===== config.mk =====
export PLATFORM = asap7
export DESIGN_NAME = mpq_host_sequencer_flat
export DESIGN_NICKNAME = d
export VERILOG_FILES = /design/src/rtl/mpq_host_sequencer_if.sv /design/src/rtl/mpq_host_sequencer.sv /design/src/flat_wrapper.sv
export SDC_FILE = /design/constraint.sdc
export NUM_CORES = 1
export LEC_CHECK = 0
export BUFFER_PORTS_ARGS = -buffer_cell BUFx2_ASAP7_75t_R
export CAP_MARGIN = 0
export CORE_AREA = 1 1 31.8 32
export CORNER = BC
export CTS_BUF_LIST = BUFx4_ASAP7_75t_R BUFx8_ASAP7_75t_R BUFx16f_ASAP7_75t_R
export CTS_CLUSTER_SIZE = 14
export DETAILED_ROUTE_END_ITERATION = 7
export DIE_AREA = 0 0 32.8 33
export GPL_ROUTABILITY_DRIVEN = 0
export MAX_ROUTING_LAYER = M5
export PLACE_DENSITY = 0.59
export SETUP_SLACK_MARGIN = 5.0
export SYNTH_ARGS = -nofsm -noshare
export SYNTH_HDL_FRONTEND = slang
export SYNTH_SLANG_ARGS = --single-unit

===== constraint.sdc =====
# times in ps, capacitances in fF
create_clock -name clk -period 970 [get_ports clk]
set_clock_uncertainty 5 [all_clocks]
set_input_delay 48.5 -clock clk [delete_from_list [all_inputs] [get_ports clk]]
set_output_delay 48.5 -clock clk [all_outputs]
set_load 1 [all_outputs]

===== src/rtl/mpq_host_sequencer_if.sv =====
// rtl/mpq_host_sequencer_if.sv - host load/command and MPQ-side signal bundle for the sequencer
interface mpq_host_sequencer_if #(
    parameter int DW = 8
);
    logic          in_valid;
    logic [DW-1:0] in_data;
    logic          in_last;
    logic          in_ready;

    logic          hc_valid;
    logic [2:0]    hc_cmd;
    logic [DW-1:0] hc_index;
    logic [DW-1:0] hc_value;
    logic          hc_ready;

    logic          mpq_data_valid;
    logic [DW-1:0] mpq_data;
    logic          mpq_cmd_valid;
    logic [2:0]    mpq_cmd;
    logic [DW-1:0] mpq_index;
    logic [DW-1:0] mpq_value;
    logic          mpq_busy;
    logic          mpq_done;

    logic [5:0]    heap_size;
    logic          err;
    logic [7:0]    err_cnt;
    logic          seq_done;

    // Host and MPQ environment side.
    modport master (
        output in_valid, in_data, in_last,
        input  in_ready,
        output hc_valid, hc_cmd, hc_index, hc_value,
        input  hc_ready,
        input  mpq_data_valid, mpq_data, mpq_cmd_valid, mpq_cmd, mpq_index, mpq_value,
        output mpq_busy, mpq_done,
        input  heap_size, err, err_cnt, seq_done
    );

    // Sequencer side.
    modport slave (
        input  in_valid, in_data, in_last,
        output in_ready,
        input  hc_valid, hc_cmd, hc_index, hc_value,
        output hc_ready,
        output mpq_data_valid, mpq_data, mpq_cmd_valid, mpq_cmd, mpq_index, mpq_value,
        input  mpq_busy, mpq_done,
        output heap_size, err, err_cnt, seq_done
    );
endinterface


===== src/rtl/mpq_host_sequencer.sv =====
// rtl/mpq_host_sequencer.sv - load-burst and command sequencer in front of the MPQ
module mpq_host_sequencer #(
    parameter int MAX_N     = 32,
    parameter int CMD_DEPTH = 8,
    parameter int DW        = 8
) (
    input  logic                clk,
    input  logic                rst,
    mpq_host_sequencer_if.slave bus
);

    localparam int CW = $clog2(MAX_N + 1);  // element count 0..MAX_N
    localparam int AW = $clog2(MAX_N);      // load buffer address
    localparam int PW = $clog2(CMD_DEPTH);  // FIFO pointer
    localparam int EW = 3 + 2 * DW;         // FIFO entry {cmd, index, value}

    typedef enum logic [2:0] {
        LOAD,
        BURST,
        WAIT_RDY,
        ISSUE,
        HOLD,
        DRAIN,
        FINISH
    } state_t;

    state_t state_q, state_d;

    logic [DW-1:0] load_buf [MAX_N];
    logic [CW-1:0] cnt_q;
    logic [AW-1:0] burst_ptr_q;
    logic [CW-1:0] heap_q;

    logic [EW-1:0] fifo_mem [CMD_DEPTH];
    logic [PW-1:0] wr_ptr_q;
    logic [PW-1:0] rd_ptr_q;
    logic [PW:0]   fifo_cnt_q;
    logic          fifo_full;
    logic          fifo_empty;
    logic          push;
    logic          pop;

    logic [2:0]    head_cmd;
    logic [DW-1:0] head_index;
    logic [DW-1:0] head_value;
    logic [DW-1:0] heap_ext;
    logic          head_legal;

    logic [2:0]    cmd_q;
    logic [DW-1:0] index_q;
    logic [DW-1:0] value_q;
    logic          err_q;
    logic [7:0]    err_cnt_q;

    logic          accept;
    logic          burst_last;
    logic          issue_cmd;
    logic          drop_cmd;
    logic          in_ready_c;
    logic          hc_ready_c;
    logic          data_valid_c;
    logic          cmd_valid_c;

    assign fifo_full  = (fifo_cnt_q == (PW + 1)'(CMD_DEPTH));
    assign fifo_empty = (fifo_cnt_q == '0);
    assign hc_ready_c = !fifo_full && (state_q != DRAIN) && (state_q != FINISH);
    assign push       = bus.hc_valid && hc_ready_c;

    assign {head_cmd, head_index, head_value} = fifo_mem[rd_ptr_q];
    assign heap_ext   = DW'(heap_q);
    assign burst_last = (CW'(burst_ptr_q) == cnt_q - CW'(1));

    // Screen the FIFO head against the shadow heap size before it reaches the MPQ.
    always_comb begin
        head_legal = 1'b1;
        case (head_cmd)
            3'd1:          if (heap_q == '0) head_legal = 1'b0;
            3'd2:          if (head_index == '0 || head_index > heap_ext) head_legal = 1'b0;
            3'd3:          if (heap_q == CW'(MAX_N)) head_legal = 1'b0;
            3'd5, 3'd6,
            3'd7:          head_legal = 1'b0;
            default:       head_legal = 1'b1;
        endcase
    end

    // State register.
    always_ff @(posedge clk) begin
        if (rst) state_q <= LOAD;
        else     state_q <= state_d;
    end

    // Next-state and per-state strobes.
    always_comb begin
        state_d      = state_q;
        in_ready_c   = 1'b0;
        accept       = 1'b0;
        data_valid_c = 1'b0;
        cmd_valid_c  = 1'b0;
        pop          = 1'b0;
        issue_cmd    = 1'b0;
        drop_cmd     = 1'b0;
        case (state_q)
            LOAD: begin
                in_ready_c = 1'b1;
                accept     = bus.in_valid;
                if (bus.in_valid && (bus.in_last || cnt_q == CW'(MAX_N - 1))) state_d = BURST;
            end
            BURST: begin
                data_valid_c = 1'b1;
                if (burst_last) state_d = WAIT_RDY;
            end
            WAIT_RDY: begin
                if (!bus.mpq_busy && !fifo_empty) begin
                    pop = 1'b1;
                    if (head_legal) begin
                        issue_cmd = 1'b1;
                        state_d   = ISSUE;
                    end else begin
                        drop_cmd  = 1'b1;
                    end
                end
            end
            ISSUE: begin
                cmd_valid_c = 1'b1;
                state_d     = (cmd_q == 3'd4) ? DRAIN : HOLD;
            end
            HOLD:    state_d = WAIT_RDY;
            DRAIN:   if (bus.mpq_done) state_d = FINISH;
            FINISH:  state_d = FINISH;
            default: state_d = LOAD;
        endcase
    end

    // Load buffer storage; contents are only observed through the burst pointer.
    always_ff @(posedge clk) begin
        if (accept) load_buf[cnt_q[AW-1:0]] <= bus.in_data;
    end

    // Count of accepted load elements.
    always_ff @(posedge clk) begin
        if (rst)         cnt_q <= '0;
        else if (accept) cnt_q <= cnt_q + CW'(1);
    end

    // Burst read pointer, parked at zero outside BURST.
    always_ff @(posedge clk) begin
        if (rst || state_q != BURST) burst_ptr_q <= '0;
        else                         burst_ptr_q <= burst_ptr_q + AW'(1);
    end

    // Shadow heap size: seeded by the burst, tracked by issued extract/insert.
    always_ff @(posedge clk) begin
        if (rst) begin
            heap_q <= '0;
        end else if (state_q == BURST && burst_last) begin
            heap_q <= cnt_q;
        end else if (state_q == ISSUE) begin
            if (cmd_q == 3'd1)      heap_q <= heap_q - CW'(1);
            else if (cmd_q == 3'd3) heap_q <= heap_q + CW'(1);
        end
    end

    // Issued command registers hold their values between issues.
    always_ff @(posedge clk) begin
        if (rst) begin
            cmd_q   <= '0;
            index_q <= '0;
            value_q <= '0;
        end else if (issue_cmd) begin
            cmd_q   <= head_cmd;
            index_q <= head_index;
            value_q <= head_value;
        end
    end

    // Sticky error flag and saturating drop counter.
    always_ff @(posedge clk) begin
        if (rst) begin
            err_q     <= 1'b0;
            err_cnt_q <= '0;
        end else if (drop_cmd) begin
            err_q <= 1'b1;
            if (err_cnt_q != 8'hFF) err_cnt_q <= err_cnt_q + 8'd1;
        end
    end

    // Command FIFO storage.
    always_ff @(posedge clk) begin
        if (push) fifo_mem[wr_ptr_q] <= {bus.hc_cmd, bus.hc_index, bus.hc_value};
    end

    // Command FIFO pointers and occupancy.
    always_ff @(posedge clk) begin
        if (rst) begin
            wr_ptr_q   <= '0;
            rd_ptr_q   <= '0;
            fifo_cnt_q <= '0;
        end else begin
            if (push) wr_ptr_q <= wr_ptr_q + PW'(1);
            if (pop)  rd_ptr_q <= rd_ptr_q + PW'(1);
            case ({push, pop})
                2'b10:   fifo_cnt_q <= fifo_cnt_q + (PW + 1)'(1);
                2'b01:   fifo_cnt_q <= fifo_cnt_q - (PW + 1)'(1);
                default: fifo_cnt_q <= fifo_cnt_q;
            endcase
        end
    end

    assign bus.in_ready       = in_ready_c;
    assign bus.hc_ready       = hc_ready_c;
    assign bus.mpq_data_valid = data_valid_c;
    assign bus.mpq_data       = data_valid_c ? load_buf[burst_ptr_q] : '0;
    assign bus.mpq_cmd_valid  = cmd_valid_c;
    assign bus.mpq_cmd        = cmd_q;
    assign bus.mpq_index      = index_q;
    assign bus.mpq_value      = value_q;
    assign bus.heap_size      = 6'(heap_q);
    assign bus.err            = err_q;
    assign bus.err_cnt        = err_cnt_q;
    assign bus.seq_done       = (state_q == FINISH);

endmodule

===== src/flat_wrapper.sv =====
// flat-port wrapper written by rule: the top's interface ports become plain ports
module mpq_host_sequencer_flat 
#(
    parameter int MAX_N     = 32,
    parameter int CMD_DEPTH = 8,
    parameter int DW        = 8
)
  (clk, rst, bus_in_valid, bus_in_data, bus_in_last, bus_in_ready, bus_hc_valid, bus_hc_cmd, bus_hc_index, bus_hc_value, bus_hc_ready, bus_mpq_data_valid, bus_mpq_data, bus_mpq_cmd_valid, bus_mpq_cmd, bus_mpq_index, bus_mpq_value, bus_mpq_busy, bus_mpq_done, bus_heap_size, bus_err, bus_err_cnt, bus_seq_done);
  mpq_host_sequencer_if #(.DW(DW)) bus_i ();
  input  logic clk;
  input  logic rst;
  input wire logic [$bits(bus_i.in_valid)-1:0] bus_in_valid;
  input wire logic [$bits(bus_i.in_data)-1:0] bus_in_data;
  input wire logic [$bits(bus_i.in_last)-1:0] bus_in_last;
  output wire logic [$bits(bus_i.in_ready)-1:0] bus_in_ready;
  input wire logic [$bits(bus_i.hc_valid)-1:0] bus_hc_valid;
  input wire logic [$bits(bus_i.hc_cmd)-1:0] bus_hc_cmd;
  input wire logic [$bits(bus_i.hc_index)-1:0] bus_hc_index;
  input wire logic [$bits(bus_i.hc_value)-1:0] bus_hc_value;
  output wire logic [$bits(bus_i.hc_ready)-1:0] bus_hc_ready;
  output wire logic [$bits(bus_i.mpq_data_valid)-1:0] bus_mpq_data_valid;
  output wire logic [$bits(bus_i.mpq_data)-1:0] bus_mpq_data;
  output wire logic [$bits(bus_i.mpq_cmd_valid)-1:0] bus_mpq_cmd_valid;
  output wire logic [$bits(bus_i.mpq_cmd)-1:0] bus_mpq_cmd;
  output wire logic [$bits(bus_i.mpq_index)-1:0] bus_mpq_index;
  output wire logic [$bits(bus_i.mpq_value)-1:0] bus_mpq_value;
  input wire logic [$bits(bus_i.mpq_busy)-1:0] bus_mpq_busy;
  input wire logic [$bits(bus_i.mpq_done)-1:0] bus_mpq_done;
  output wire logic [$bits(bus_i.heap_size)-1:0] bus_heap_size;
  output wire logic [$bits(bus_i.err)-1:0] bus_err;
  output wire logic [$bits(bus_i.err_cnt)-1:0] bus_err_cnt;
  output wire logic [$bits(bus_i.seq_done)-1:0] bus_seq_done;
  assign bus_i.in_valid = bus_in_valid;
  assign bus_i.in_data = bus_in_data;
  assign bus_i.in_last = bus_in_last;
  assign bus_in_ready = bus_i.in_ready;
  assign bus_i.hc_valid = bus_hc_valid;
  assign bus_i.hc_cmd = bus_hc_cmd;
  assign bus_i.hc_index = bus_hc_index;
  assign bus_i.hc_value = bus_hc_value;
  assign bus_hc_ready = bus_i.hc_ready;
  assign bus_mpq_data_valid = bus_i.mpq_data_valid;
  assign bus_mpq_data = bus_i.mpq_data;
  assign bus_mpq_cmd_valid = bus_i.mpq_cmd_valid;
  assign bus_mpq_cmd = bus_i.mpq_cmd;
  assign bus_mpq_index = bus_i.mpq_index;
  assign bus_mpq_value = bus_i.mpq_value;
  assign bus_i.mpq_busy = bus_mpq_busy;
  assign bus_i.mpq_done = bus_mpq_done;
  assign bus_heap_size = bus_i.heap_size;
  assign bus_err = bus_i.err;
  assign bus_err_cnt = bus_i.err_cnt;
  assign bus_seq_done = bus_i.seq_done;
  mpq_host_sequencer #(.MAX_N(MAX_N), .CMD_DEPTH(CMD_DEPTH), .DW(DW)) u_core (.clk(clk), .rst(rst), .bus(bus_i));
endmodule

==> results of run 1 <==
==> sequential cells by signal (all words and copies together) (netlist names), named ones only <==
| signal | count |
|---|---|
| u_core.load_buf | 256 |
| u_core.fifo_mem | 152 |
| u_core.bus.err_cnt | 8 |
| u_core.bus.mpq_index | 8 |
| u_core.bus.mpq_value | 8 |
| u_core.bus.heap_size | 6 |
| u_core.cnt_q | 6 |
| u_core.burst_ptr_q | 5 |
| u_core.fifo_cnt_q | 4 |
| u_core.bus.mpq_cmd | 3 |
| u_core.rd_ptr_q | 3 |
| u_core.state_q | 3 |
| u_core.wr_ptr_q | 3 |
| u_core.bus.err | 1 |
==> area by class of cell <==
cell class | count | area share (%)
Multi-Input combinational cell | 1759 | 48.1
Sequential cell | 469 | 39.8
Clock buffer | 50 | 3.82
Timing Repair Buffer | 132 | 2.87
Inverter | 221 | 2.82
Tap cell | 286 | 2.43
Clock inverter | 3 | 0.187
==> cell usage in the layout (no fill, tap or decap), types with 3 or more instances in the layout <==
| master | netlist | layout |
|---|---|---|
| AND2x2 | 103 | 103 |
| AND3x1 | 102 | 102 |
| AND4x1 | 8 | 8 |
| AND5x1 | 3 | 3 |
| AO21x1 | 444 | 444 |
| AO21x2 | 8 | 8 |
| AO33x2 | 4 | 4 |
| AOI21x1 | 12 | 12 |
| BUFx16f | 0 | 35 |
| BUFx2 | 203 | 116 |
| BUFx3 | 2 | 16 |
| BUFx4 | 0 | 10 |
| BUFx8 | 0 | 5 |
| DFFHQNx1 | 469 | 465 |
| DFFHQNx2 | 0 | 3 |
| INVx1 | 220 | 220 |
| NAND2x1 | 235 | 235 |
| NAND3x1 | 3 | 3 |
| NOR2x1 | 353 | 353 |
| NOR3x1 | 3 | 3 |
| OA211x2 | 171 | 171 |
| OA21x2 | 105 | 105 |
| OAI21x1 | 7 | 7 |
| OR2x2 | 31 | 31 |
| OR3x1 | 114 | 114 |
| OR4x1 | 10 | 10 |
| XNOR2x2 | 18 | 18 |
| XOR2x2 | 8 | 8 |
==> worst paths after layout <==
check | end
worst max-delay path | bus_mpq_data[1]
worst min-delay path | u_core.fifo_mem[5][12]
worst max register to register | u_core.bus.mpq_value[2]
worst min register to register | u_core.bus.err
==> per-layer routing <==
| metal | GRT usage (%) | part of all wire (%) |
|---|---|---|
| M5 | 1.33 | 2.1 |
| M7 | - | 0 |
| M6 | - | 0 |
| M4 | 1.84 | 8.2 |
| M2 | 19.4 | 42 |
| M3 | 15.8 | 47 |
==> stage by stage <==
stage | cell area [um^2] | util [%]
6_report | 344 | 36.3
5_1_grt | 344 | 36.3
4_1_cts | 344 | 36.3
3_5_place_dp | 327 | 34.6
3_3_place_gp | 327 | 34.6
2_1_floorplan | 329 | -
==> report_power, final <==
group | total (mW) | switching (mW) | internal [mW]
registers | 0.966 | 0.0732 | 0.892
clock network | 0.665 | 0.284 | 0.381
logic | 0.417 | 0.180 | 0.237
total | 2.05 | 0.537 | 1.51
==> timing repair <==
action	CTS	global route
endpoints found under the hold margin	152	0
hold buffers	36	0
setup buffers	0	0
==> tightest hold or removal path, stage by stage <==
cell and delay [ps]:
BUFx2 10, BUFx2 18, AO21x1 17
==> cell families (layout without fill, tap and decap cells) <==
| kind of cell | after synthesis | count (layout) |
|---|---|---|
| AND/OR/NAND/NOR | 968 | 968 |
| XOR/XNOR | 27 | 27 |
| flip-flops | 469 | 469 |
| AO/OA/AOI/OAI | 762 | 762 |
| buffers and inverters | 436 | 406 |
| adder cells (fa/ha/maj) | 2 | 2 |
==> impl_metrics.json, run 1 <==
{
  "slowest_stage": "DFFHQNx3",
  "worst_slack_ps": 419,
  "total_power_mw": 2.05,
  "drive_above_1_share_pct": 24.6,
  "fmax_mhz": 1820,
  "grt_pass1_vias": 19600,
  "p_leak_nw": 230,
  "yosys.area.top_type": "DFFHQNx1",
  "synth_cell_types": 43,
  "drt-m2-wl_mm": 3.09,
  "num_io_pins": 81,
  "cp_top_family": "buffers and inverters",
  "io_buffers": 80,
  "synth_nets": 2699,
  "worstPathArrival_ps": 497,
  "timing.critical_path.to_type": "output port",
  "vias": 22200,
  "drv_slew": 0,
  "maxSlewHeadroom_pct": 32.0,
  "nFillCells": 4317,
  "multi_input_area_um2": 165,
  "synthXorXnorAreaFrac_pct": 1.32,
  "clkSinkCount": 469,
  "root_buffer": "BUFx8",
  "synthTopCellsByArea": "DFFHQNx1, AO21x1, NOR2x1, NAND2x1, OA211x2",
  "setup.worst_path.start": "u_core.burst_ptr_q[0]",
  "ys_ff_latch": 469,
  "crit_buf_inv": 4,
  "dieWidth_um": 32.8,
  "vias_per_cell": 7.61,
  "synth.avg_cell_area_um2": 0.123,
  "core_um2": 946,
  "status": "complete, no violations",
  "cts_buffers": 39,
  "cp_cell_sequence": "INVx1 -> BUFx3 -> AO21x1 -> OR2x2 -> OA211x2 -> OR3x1 -> AND3x1 -> INVx1 -> AND3x1 -> BUFx2",
  "fin_cells": 2920,
  "wl_m3_mm": 3.45,
  "max_slew.worst_pin.slew_ps": 218,
  "hold_start": "bus_hc_index[4]",
  "std_cell_rows": 114,
  "cp_max_fo": 63,
  "regArea_um2": 137,
  "grt_pass1_wl_mm": 10.9,
  "synth_comb_area_leader": "simple AND/OR/NAND/NOR gates",
  "synth_top_area_share_pct": 41.6,
  "dp_hpwl_mm": 4.62,
  "critPathRequiredTime_ps": 917,
  "clk_latency_ps": 75,
  "drtIter0Drc": 469,
  "antennaDiodeCount": 0,
  "totalWireLength_mm": 7.30,
  "drt-wirelength-per-cell_um": 2.50,
  "dp_cells": 2831,
  "final-hold-violation-count": 0,
  "rr_worst_depth": 10,
  "ctsLongestPathBuffers": 3,
  "synth_fa_ha_area_share_pct": 0.102,
  "synth-seq-area-share_pct": 41.6,
  "htreeDepth": 2,
  "areaGrowthSynthToFinish_pct": 4.55,
  "max_cap_viol_count": 0,
  "crit_path_start_kind": "register",
  "die_h_um": 33,
  "setup_violations": 0,
  "dieArea_um2": 1080,
  "min_period_ps": 551,
  "start_util_pct": 34.8,
  "ys_async_sr_fraction_pct": 0,
  "grt_max_degree": 70,
  "whs_ps": 5.77,
  "ant_nets": 0,
  "rsz0062_at_grt": "no",
  "final_nets": 2657,
  "worstSetupPathType": "reg -> out",
  "ys.flop_type": "DFFHQNx1",
  "routed-wl-m4_um": 596,
  "cts-resized-gates": 0,
  "cp_num_cells": 10,
  "drt-pass1-iter-count": 4,
  "ir_worst_vdd_mv": 2.06,
  "yosys-top-cells-count": "DFFHQNx1, AO21x1, NOR2x1, NAND2x1, INVx1",
  "p_per_area_nw_per_um2": 5950,
  "grt-ovfl-total": 0,
  "synth_compound_area_share_pct": 22.8,
  "min_path_type": "in -> reg",
  "min_path_cells": 3,
  "path_clk_slew_ps": 11,
  "cts_tree": "done",
  "r2r_slack_ps": 450,
  "setup_tns_ps": 0,
  "dp_slack_ps": 465,
  "synthSimpleGateAreaFrac_pct": 26.0,
  "grt_util_all_layers_pct": 10.3,
  "fin_crit_sh_pct": 56.8,
  "drt_drc_violations_left": 0,
  "syn_inst": 2664,
  "ys_warn_count": 1,
  "yosysMostFrequentCell": "DFFHQNx1",
  "critPathMaxStageDelay_ps": 99,
  "syn_area_um2": 329
}
No activity file was read; power rests on OpenSTA's default activity.
==> run 2, diff against run 1 <==
==> constraint.sdc (replaced) <==
# times in ps, capacitances in fF
create_clock -name clk -period 560 [get_ports clk]
set_clock_uncertainty 5 [all_clocks]
set_input_delay 28 -clock clk [delete_from_list [all_inputs] [get_ports clk]]
set_output_delay 28 -clock clk [all_outputs]
set_load 1 [all_outputs]
==> run 2 against run 1 <==
  * Cell area rose by 1.7%
  * Final cell count grew 2.3%
  * Combinational power increased by 78%
  * Via count fell by 0.59%
  * Worst hold slack lost 3.2 ps
  * Non-clock buffer count is 70 higher
  * Clock-buffer cell count is 2 lower
  * Sequential power up 73%
  * Clock power up 73%
  * Critical endpoint is now bus_mpq_data[4]
  * Largest cell class unchanged
==> impl_metrics.json, run 2 (synthesized netlist as in run 1, its figures left out) <==
{
  "path_clk_slew_ps": 13,
  "wl_m3_mm": 3.48,
  "clkSinkCount": 469,
  "max_slew.worst_pin.slew_ps": 268,
  "cts-resized-gates": 0,
  "fmax_mhz": 2100,
  "highest_layer": "M5",
  "dp_hpwl_mm": 4.66,
  "rsz0062_at_grt": "no",
  "cp_cell_sequence": "INVx1 -> BUFx3 -> OR2x2 -> OA211x2 -> OR3x1 -> AND3x1 -> INVx1 -> AND3x1 -> BUFx2",
  "layout_common_cells": "DFFHQNx1, AO21x1, NOR2x1",
  "maxSlewHeadroom_pct": 16.3,
  "p_leak_nw": 235,
  "timing.critical_path.to_type": "output port",
  "cp_top_family": "buffers and inverters",
  "postCtsSetupRepairBufs": 0,
  "setup_violations": 0,
  "dp_cells": 2836,
  "io_buffers": 80,
  "clk_latency_ps": 75,
  "slowest_stage": "DFFHQNx2",
  "grt_pass1_wl_mm": 10.8,
  "grt-ovfl-total": 0,
  "nFillCells": 4391,
  "worstPathArrival_ps": 443,
  "core_um2": 946,
  "start_util_pct": 34.8,
  "min_period_ps": 476,
  "die_h_um": 33,
  "vias": 22100,
  "grt_max_degree": 82,
  "routed-wl-m4_um": 475,
  "crit_path_start_kind": "register",
  "final-hold-violation-count": 0,
  "num_io_pins": 81,
  "status": "complete, no violations",
  "p_per_area_nw_per_um2": 10200,
  "grt_util_all_layers_pct": 10.0,
  "fin_crit_sh_pct": 84.9,
  "final_nets": 2727,
  "min_path_type": "in -> reg",
  "root_buffer": "BUFx8",
  "final_common_cell": "DFFHQNx1",
  "critPathRequiredTime_ps": 527,
  "max_cap_viol_count": 0,
  "antennaDiodeCount": 0,
  "critPathMaxStageDelay_ps": 91,
  "drive_above_1_share_pct": 26.5,
  "cts_tree": "done",
  "drt-pass1-iter-count": 4,
  "ir_worst_vdd_mv": 3.57,
  "cts_buffers": 39,
  "dieArea_um2": 1080,
  "drv_slew": 0,
  "drtIter0Drc": 526,
  "setup_tns_ps": 0,
  "crit_buf_inv": 4,
  "drt_drc_violations_left": 0,
  "fin_util_pct": 37.0,
  "fin_cells": 2988,
  "totalWireLength_mm": 7.08,
  "vias_per_cell": 7.39,
  "dieWidth_um": 32.8,
  "largest_reg_flops": 256,
  "cts_hold_buf": 101,
  "ctsLongestPathBuffers": 3,
  "grt_pass1_vias": 20100,
  "htreeDepth": 2,
  "drt-m2-wl_mm": 2.99,
  "drt-wirelength-per-cell_um": 2.37,
  "ant_nets": 0,
  "areaGrowthSynthToFinish_pct": 6.29,
  "std_cell_rows": 114,
  "worstSetupPathType": "reg -> out",
  "cp_max_fo": 46
}
[run 2: per-layer routing]
metal / global-route usage (%) / vias up
M1: - / 8853
M2: 18.5 / 12200
M3: 16.1 / 910
M4: 1.44 / 113
M5: 1.12 / 0
M6: - / 0
M7: - / -
[run 2: path summary, 6_finish.rpt]
check | start | endpoint | slack (ps) | cells after the start
worst min register to register | u_core.bus.err | u_core.bus.err | 32 | 1
worst max register to register | register | u_core.bus.mpq_value[4] | 127 | 11
worst min-delay path | bus_in_data[1] | u_core.load_buf[20][1] | 3 | 2
worst max-delay path | u_core.burst_ptr_q[1] | bus_mpq_data[4] | 84 | 9
[run 2: where the power goes]
group	leakage [nW]	switching (mW)	internal [mW]	total [mW]
clock	13.5	0.496	0.659	1.15
combinational	157	0.318	0.425	0.744
sequential	64.6	0.129	1.55	1.67
total	235	0.944	2.63	3.57
[run 2: worst register-to-register path, stage delays in order (launching register included)]
cell	delay [ps]
DFFHQNx1	36
BUFx3	30
INVx1	68
OA211x2	56
OR3x1	28
AO22x2	26
OR4x1	28
OR3x1	24
AO31x2	21
AO21x1	51
AND3x1	34
AO21x2	18
[run 2: layout make-up]
type	instances	area, um^2	share of cell area (%)
multi-input combinational	1759	165	47.3
sequential	469	137	39.2
timing repair buffer	202	15.3	4.38
clock buffer	48	12.9	3.70
inverter	221	9.70	2.77
tap	286	8.34	2.39
clock inverter	3	1.11	0.317
[run 2: stage by stage]
stage          hold WS [ps]  total power, mW  setup slack (ps)  area (um^2)
3_3_place_gp           31.5             2.43               149          328
2_1_floorplan          26.6             2.35               233          329
3_5_place_dp           31.7             2.43               136          328
6_report               2.61             3.57              84.4          349
5_1_grt               0.445             3.67              65.0          349
4_1_cts               0.424             3.59              83.6          349
==> run 3, diff against run 2 <==
--- a/config.mk
+++ b/config.mk
@@ -15,7 +15,7 @@
 export DIE_AREA = 0 0 32.8 33
 export GPL_ROUTABILITY_DRIVEN = 0
 export MAX_ROUTING_LAYER = M5
-export PLACE_DENSITY = 0.59
+export PLACE_DENSITY = 0.61
 export SETUP_SLACK_MARGIN = 5.0
 export SYNTH_ARGS = -nofsm -noshare
 export SYNTH_HDL_FRONTEND = slang
==> constraint.sdc (replaced) <==
# times in ps, capacitances in fF
create_clock -name clk -period 390 [get_ports clk]
set_clock_uncertainty 5 [all_clocks]
set_input_delay 19.5 -clock clk [delete_from_list [all_inputs] [get_ports clk]]
set_output_delay 19.5 -clock clk [all_outputs]
set_load 1 [all_outputs]
==> run 3 against run 2 <==
  * Routed wire length increased by 0.58%
  * Clock power increased by 44%
  * Worst setup slack got worse by 67 ps
  * Combinational power increased by 47%
  * Critical path depth decreased by 1
  * Critical endpoint is now bus_mpq_data[7]
  * Largest cell class unchanged
  * Highest routed layer unchanged
==> impl_metrics.json, run 3 (synthesized netlist as in run 1, its figures left out) <==
{
  "status": "complete, no violations",
  "ir_worst_vdd_mv": 5.05,
  "grt_max_degree": 52,
  "r2r_slack_ps": 35,
  "path_clk_slew_ps": 11,
  "antennaDiodeCount": 0,
  "maxSlewHeadroom_pct": 47.6,
  "crit_path_start_kind": "register",
  "setup_tns_ps": 0,
  "slowest_stage": "DFFHQNx3",
  "dp_slack_ps": 40.6,
  "max_cap_viol_count": 0,
  "final_area_um2": 353,
  "rsz0062_at_grt": "no",
  "dieWidth_um": 32.8,
  "hold_path_end": "u_core.wr_ptr_q[1]",
  "largest_reg_flops": 256,
  "grt-ovfl-total": 0,
  "dp_hpwl_mm": 4.64,
  "timing.critical_path.to_type": "output port",
  "die_h_um": 33,
  "final-hold-violation-count": 0,
  "critPathMaxStageDelay_ps": 60,
  "critPathRequiredTime_ps": 366,
  "cp_cell_sequence": "BUFx6f -> BUFx6f -> OA211x2 -> OR3x1 -> AND3x1 -> OR3x1 -> AND3x1 -> BUFx2",
  "layout_common_cells": "DFFHQNx1, AO21x1, NOR2x1",
  "drtIter0Drc": 519,
  "min_period_ps": 372,
  "whs_ps": 5.01,
  "drt-wirelength-per-cell_um": 2.35,
  "ctsLongestPathBuffers": 3,
  "grt_pass1_vias": 20800,
  "worst_slack_ps": 17.6,
  "areaGrowthSynthToFinish_pct": 7.31,
  "drt_drc_violations_left": 0,
  "drt-pass1-iter-count": 4,
  "htreeDepth": 2,
  "nFillCells": 4436,
  "totalWireLength_mm": 7.12,
  "vias_per_cell": 7.39,
  "cp_max_fo": 51,
  "rr_worst_depth": 12,
  "start_util_pct": 34.8,
  "cts_tree": "done",
  "crit_buf_inv": 3,
  "drive_above_1_share_pct": 27.5,
  "drv_slew": 0,
  "final_common_cell": "DFFHQNx1",
  "p_per_area_nw_per_um2": 14600,
  "clkSinkCount": 469,
  "core_um2": 946,
  "worstPathArrival_ps": 348,
  "fin_crit_sh_pct": 95.5,
  "worstSetupPathType": "reg -> out",
  "fmax_mhz": 2680,
  "grt_pass1_wl_mm": 11.0,
  "num_io_pins": 81,
  "io_buffers": 80,
  "std_cell_rows": 114,
  "p_leak_nw": 239,
  "hold_start": "bus_hc_valid",
  "final_nets": 2763,
  "max_slew.worst_pin.slew_ps": 168,
  "dpl_cell_area_um2": 330,
  "cp_top_family": "buffers and inverters",
  "root_buffer": "BUFx8",
  "clk_latency_ps": 77,
  "fin_util_pct": 37.3,
  "vias": 22400,
  "grt_util_all_layers_pct": 10.1,
  "setup_violations": 0,
  "cts_buffers": 39,
  "min_path_cells": 5,
  "ant_nets": 0,
  "min_path_type": "in -> reg",
  "r2r-end": "u_core.bus.mpq_index[2]",
  "dieArea_um2": 1080
}
-- run 3: cell types whose count changed in the layout (fill, tap and decap cells not counted) --
cell    previous run  this run
INVx1            220       219
INVx3              1         2
INVx6              1         0
INVx2              0         2
BUFx2            181       198
BUFx3             16        28
BUFx6f             5        12
-- run 3: worst max path at each step --
stage | start | endpoint | slack (ps) | cells after the start
6_report | u_core.burst_ptr_q[0] | bus_mpq_data[7] | 18 | 8
5_1_grt | u_core.burst_ptr_q[1] | bus_mpq_data[5] | 11 | 7
4_1_cts | u_core.burst_ptr_q[0] | bus_mpq_data[7] | 12 | 10
3_5_place_dp | register | u_core.bus.mpq_value[6] | 41 | 11
3_3_place_gp | register | u_core.bus.mpq_value[6] | 45 | 11
2_1_floorplan | register | u_core.bus.err_cnt[3] | 63 | 11
-- run 3: area by class of cell --
cell class | instances | area, um^2 | area share, %
sequential | 469 | 137 | 38.8
tap | 286 | 8.34 | 2.36
clock buffer | 48 | 12.9 | 3.66
clock inverter | 4 | 1.12 | 0.318
timing repair buffer | 238 | 18.6 | 5.28
inverter | 221 | 9.71 | 2.75
multi-input combinational | 1759 | 165 | 46.8
-- run 3: report_power, final --
part	internal, mW	total, mW	switching [mW]
clock	0.946	1.66	0.716
sequential	2.22	2.40	0.177
combinational	0.618	1.09	0.470
total	3.78	5.15	1.36
-- run 3: worst min-delay path: cells and delay by family --
| family | cells | cell delay [ps] |
|---|---|---|
| and+or+nand+nor | 2 | 32 |
| buffers and inverters | 2 | 25 |
| xor gates and xnor gates | 1 | 20 |
-- run 3: per-layer routing --
layer	GRT usage [%]	wire length [um]	up-vias
M3	16.6	3570	954
M7	-	0	-
M6	-	0	0
M5	1.26	131	0
M2	18.5	2950	12400
M1	-	-	8926
M4	1.27	473	120
-- run 3: stage by stage --
step	std cells	power (mW)
floorplan	2664	3.38
finish	3025	5.15
CTS	3023	5.16
global placement	2852	3.48
detailed placement	2852	3.49
global route	3025	5.28
-- run 3: timing repair --
action / 4_1_cts / 5_1_grt
endpoints found under the setup margin: 7 / 7
endpoints found under the hold margin: 427 / 0
resized for setup: 1 / 0
hold buffers: 118 / 0
setup buffers: 1 / 2
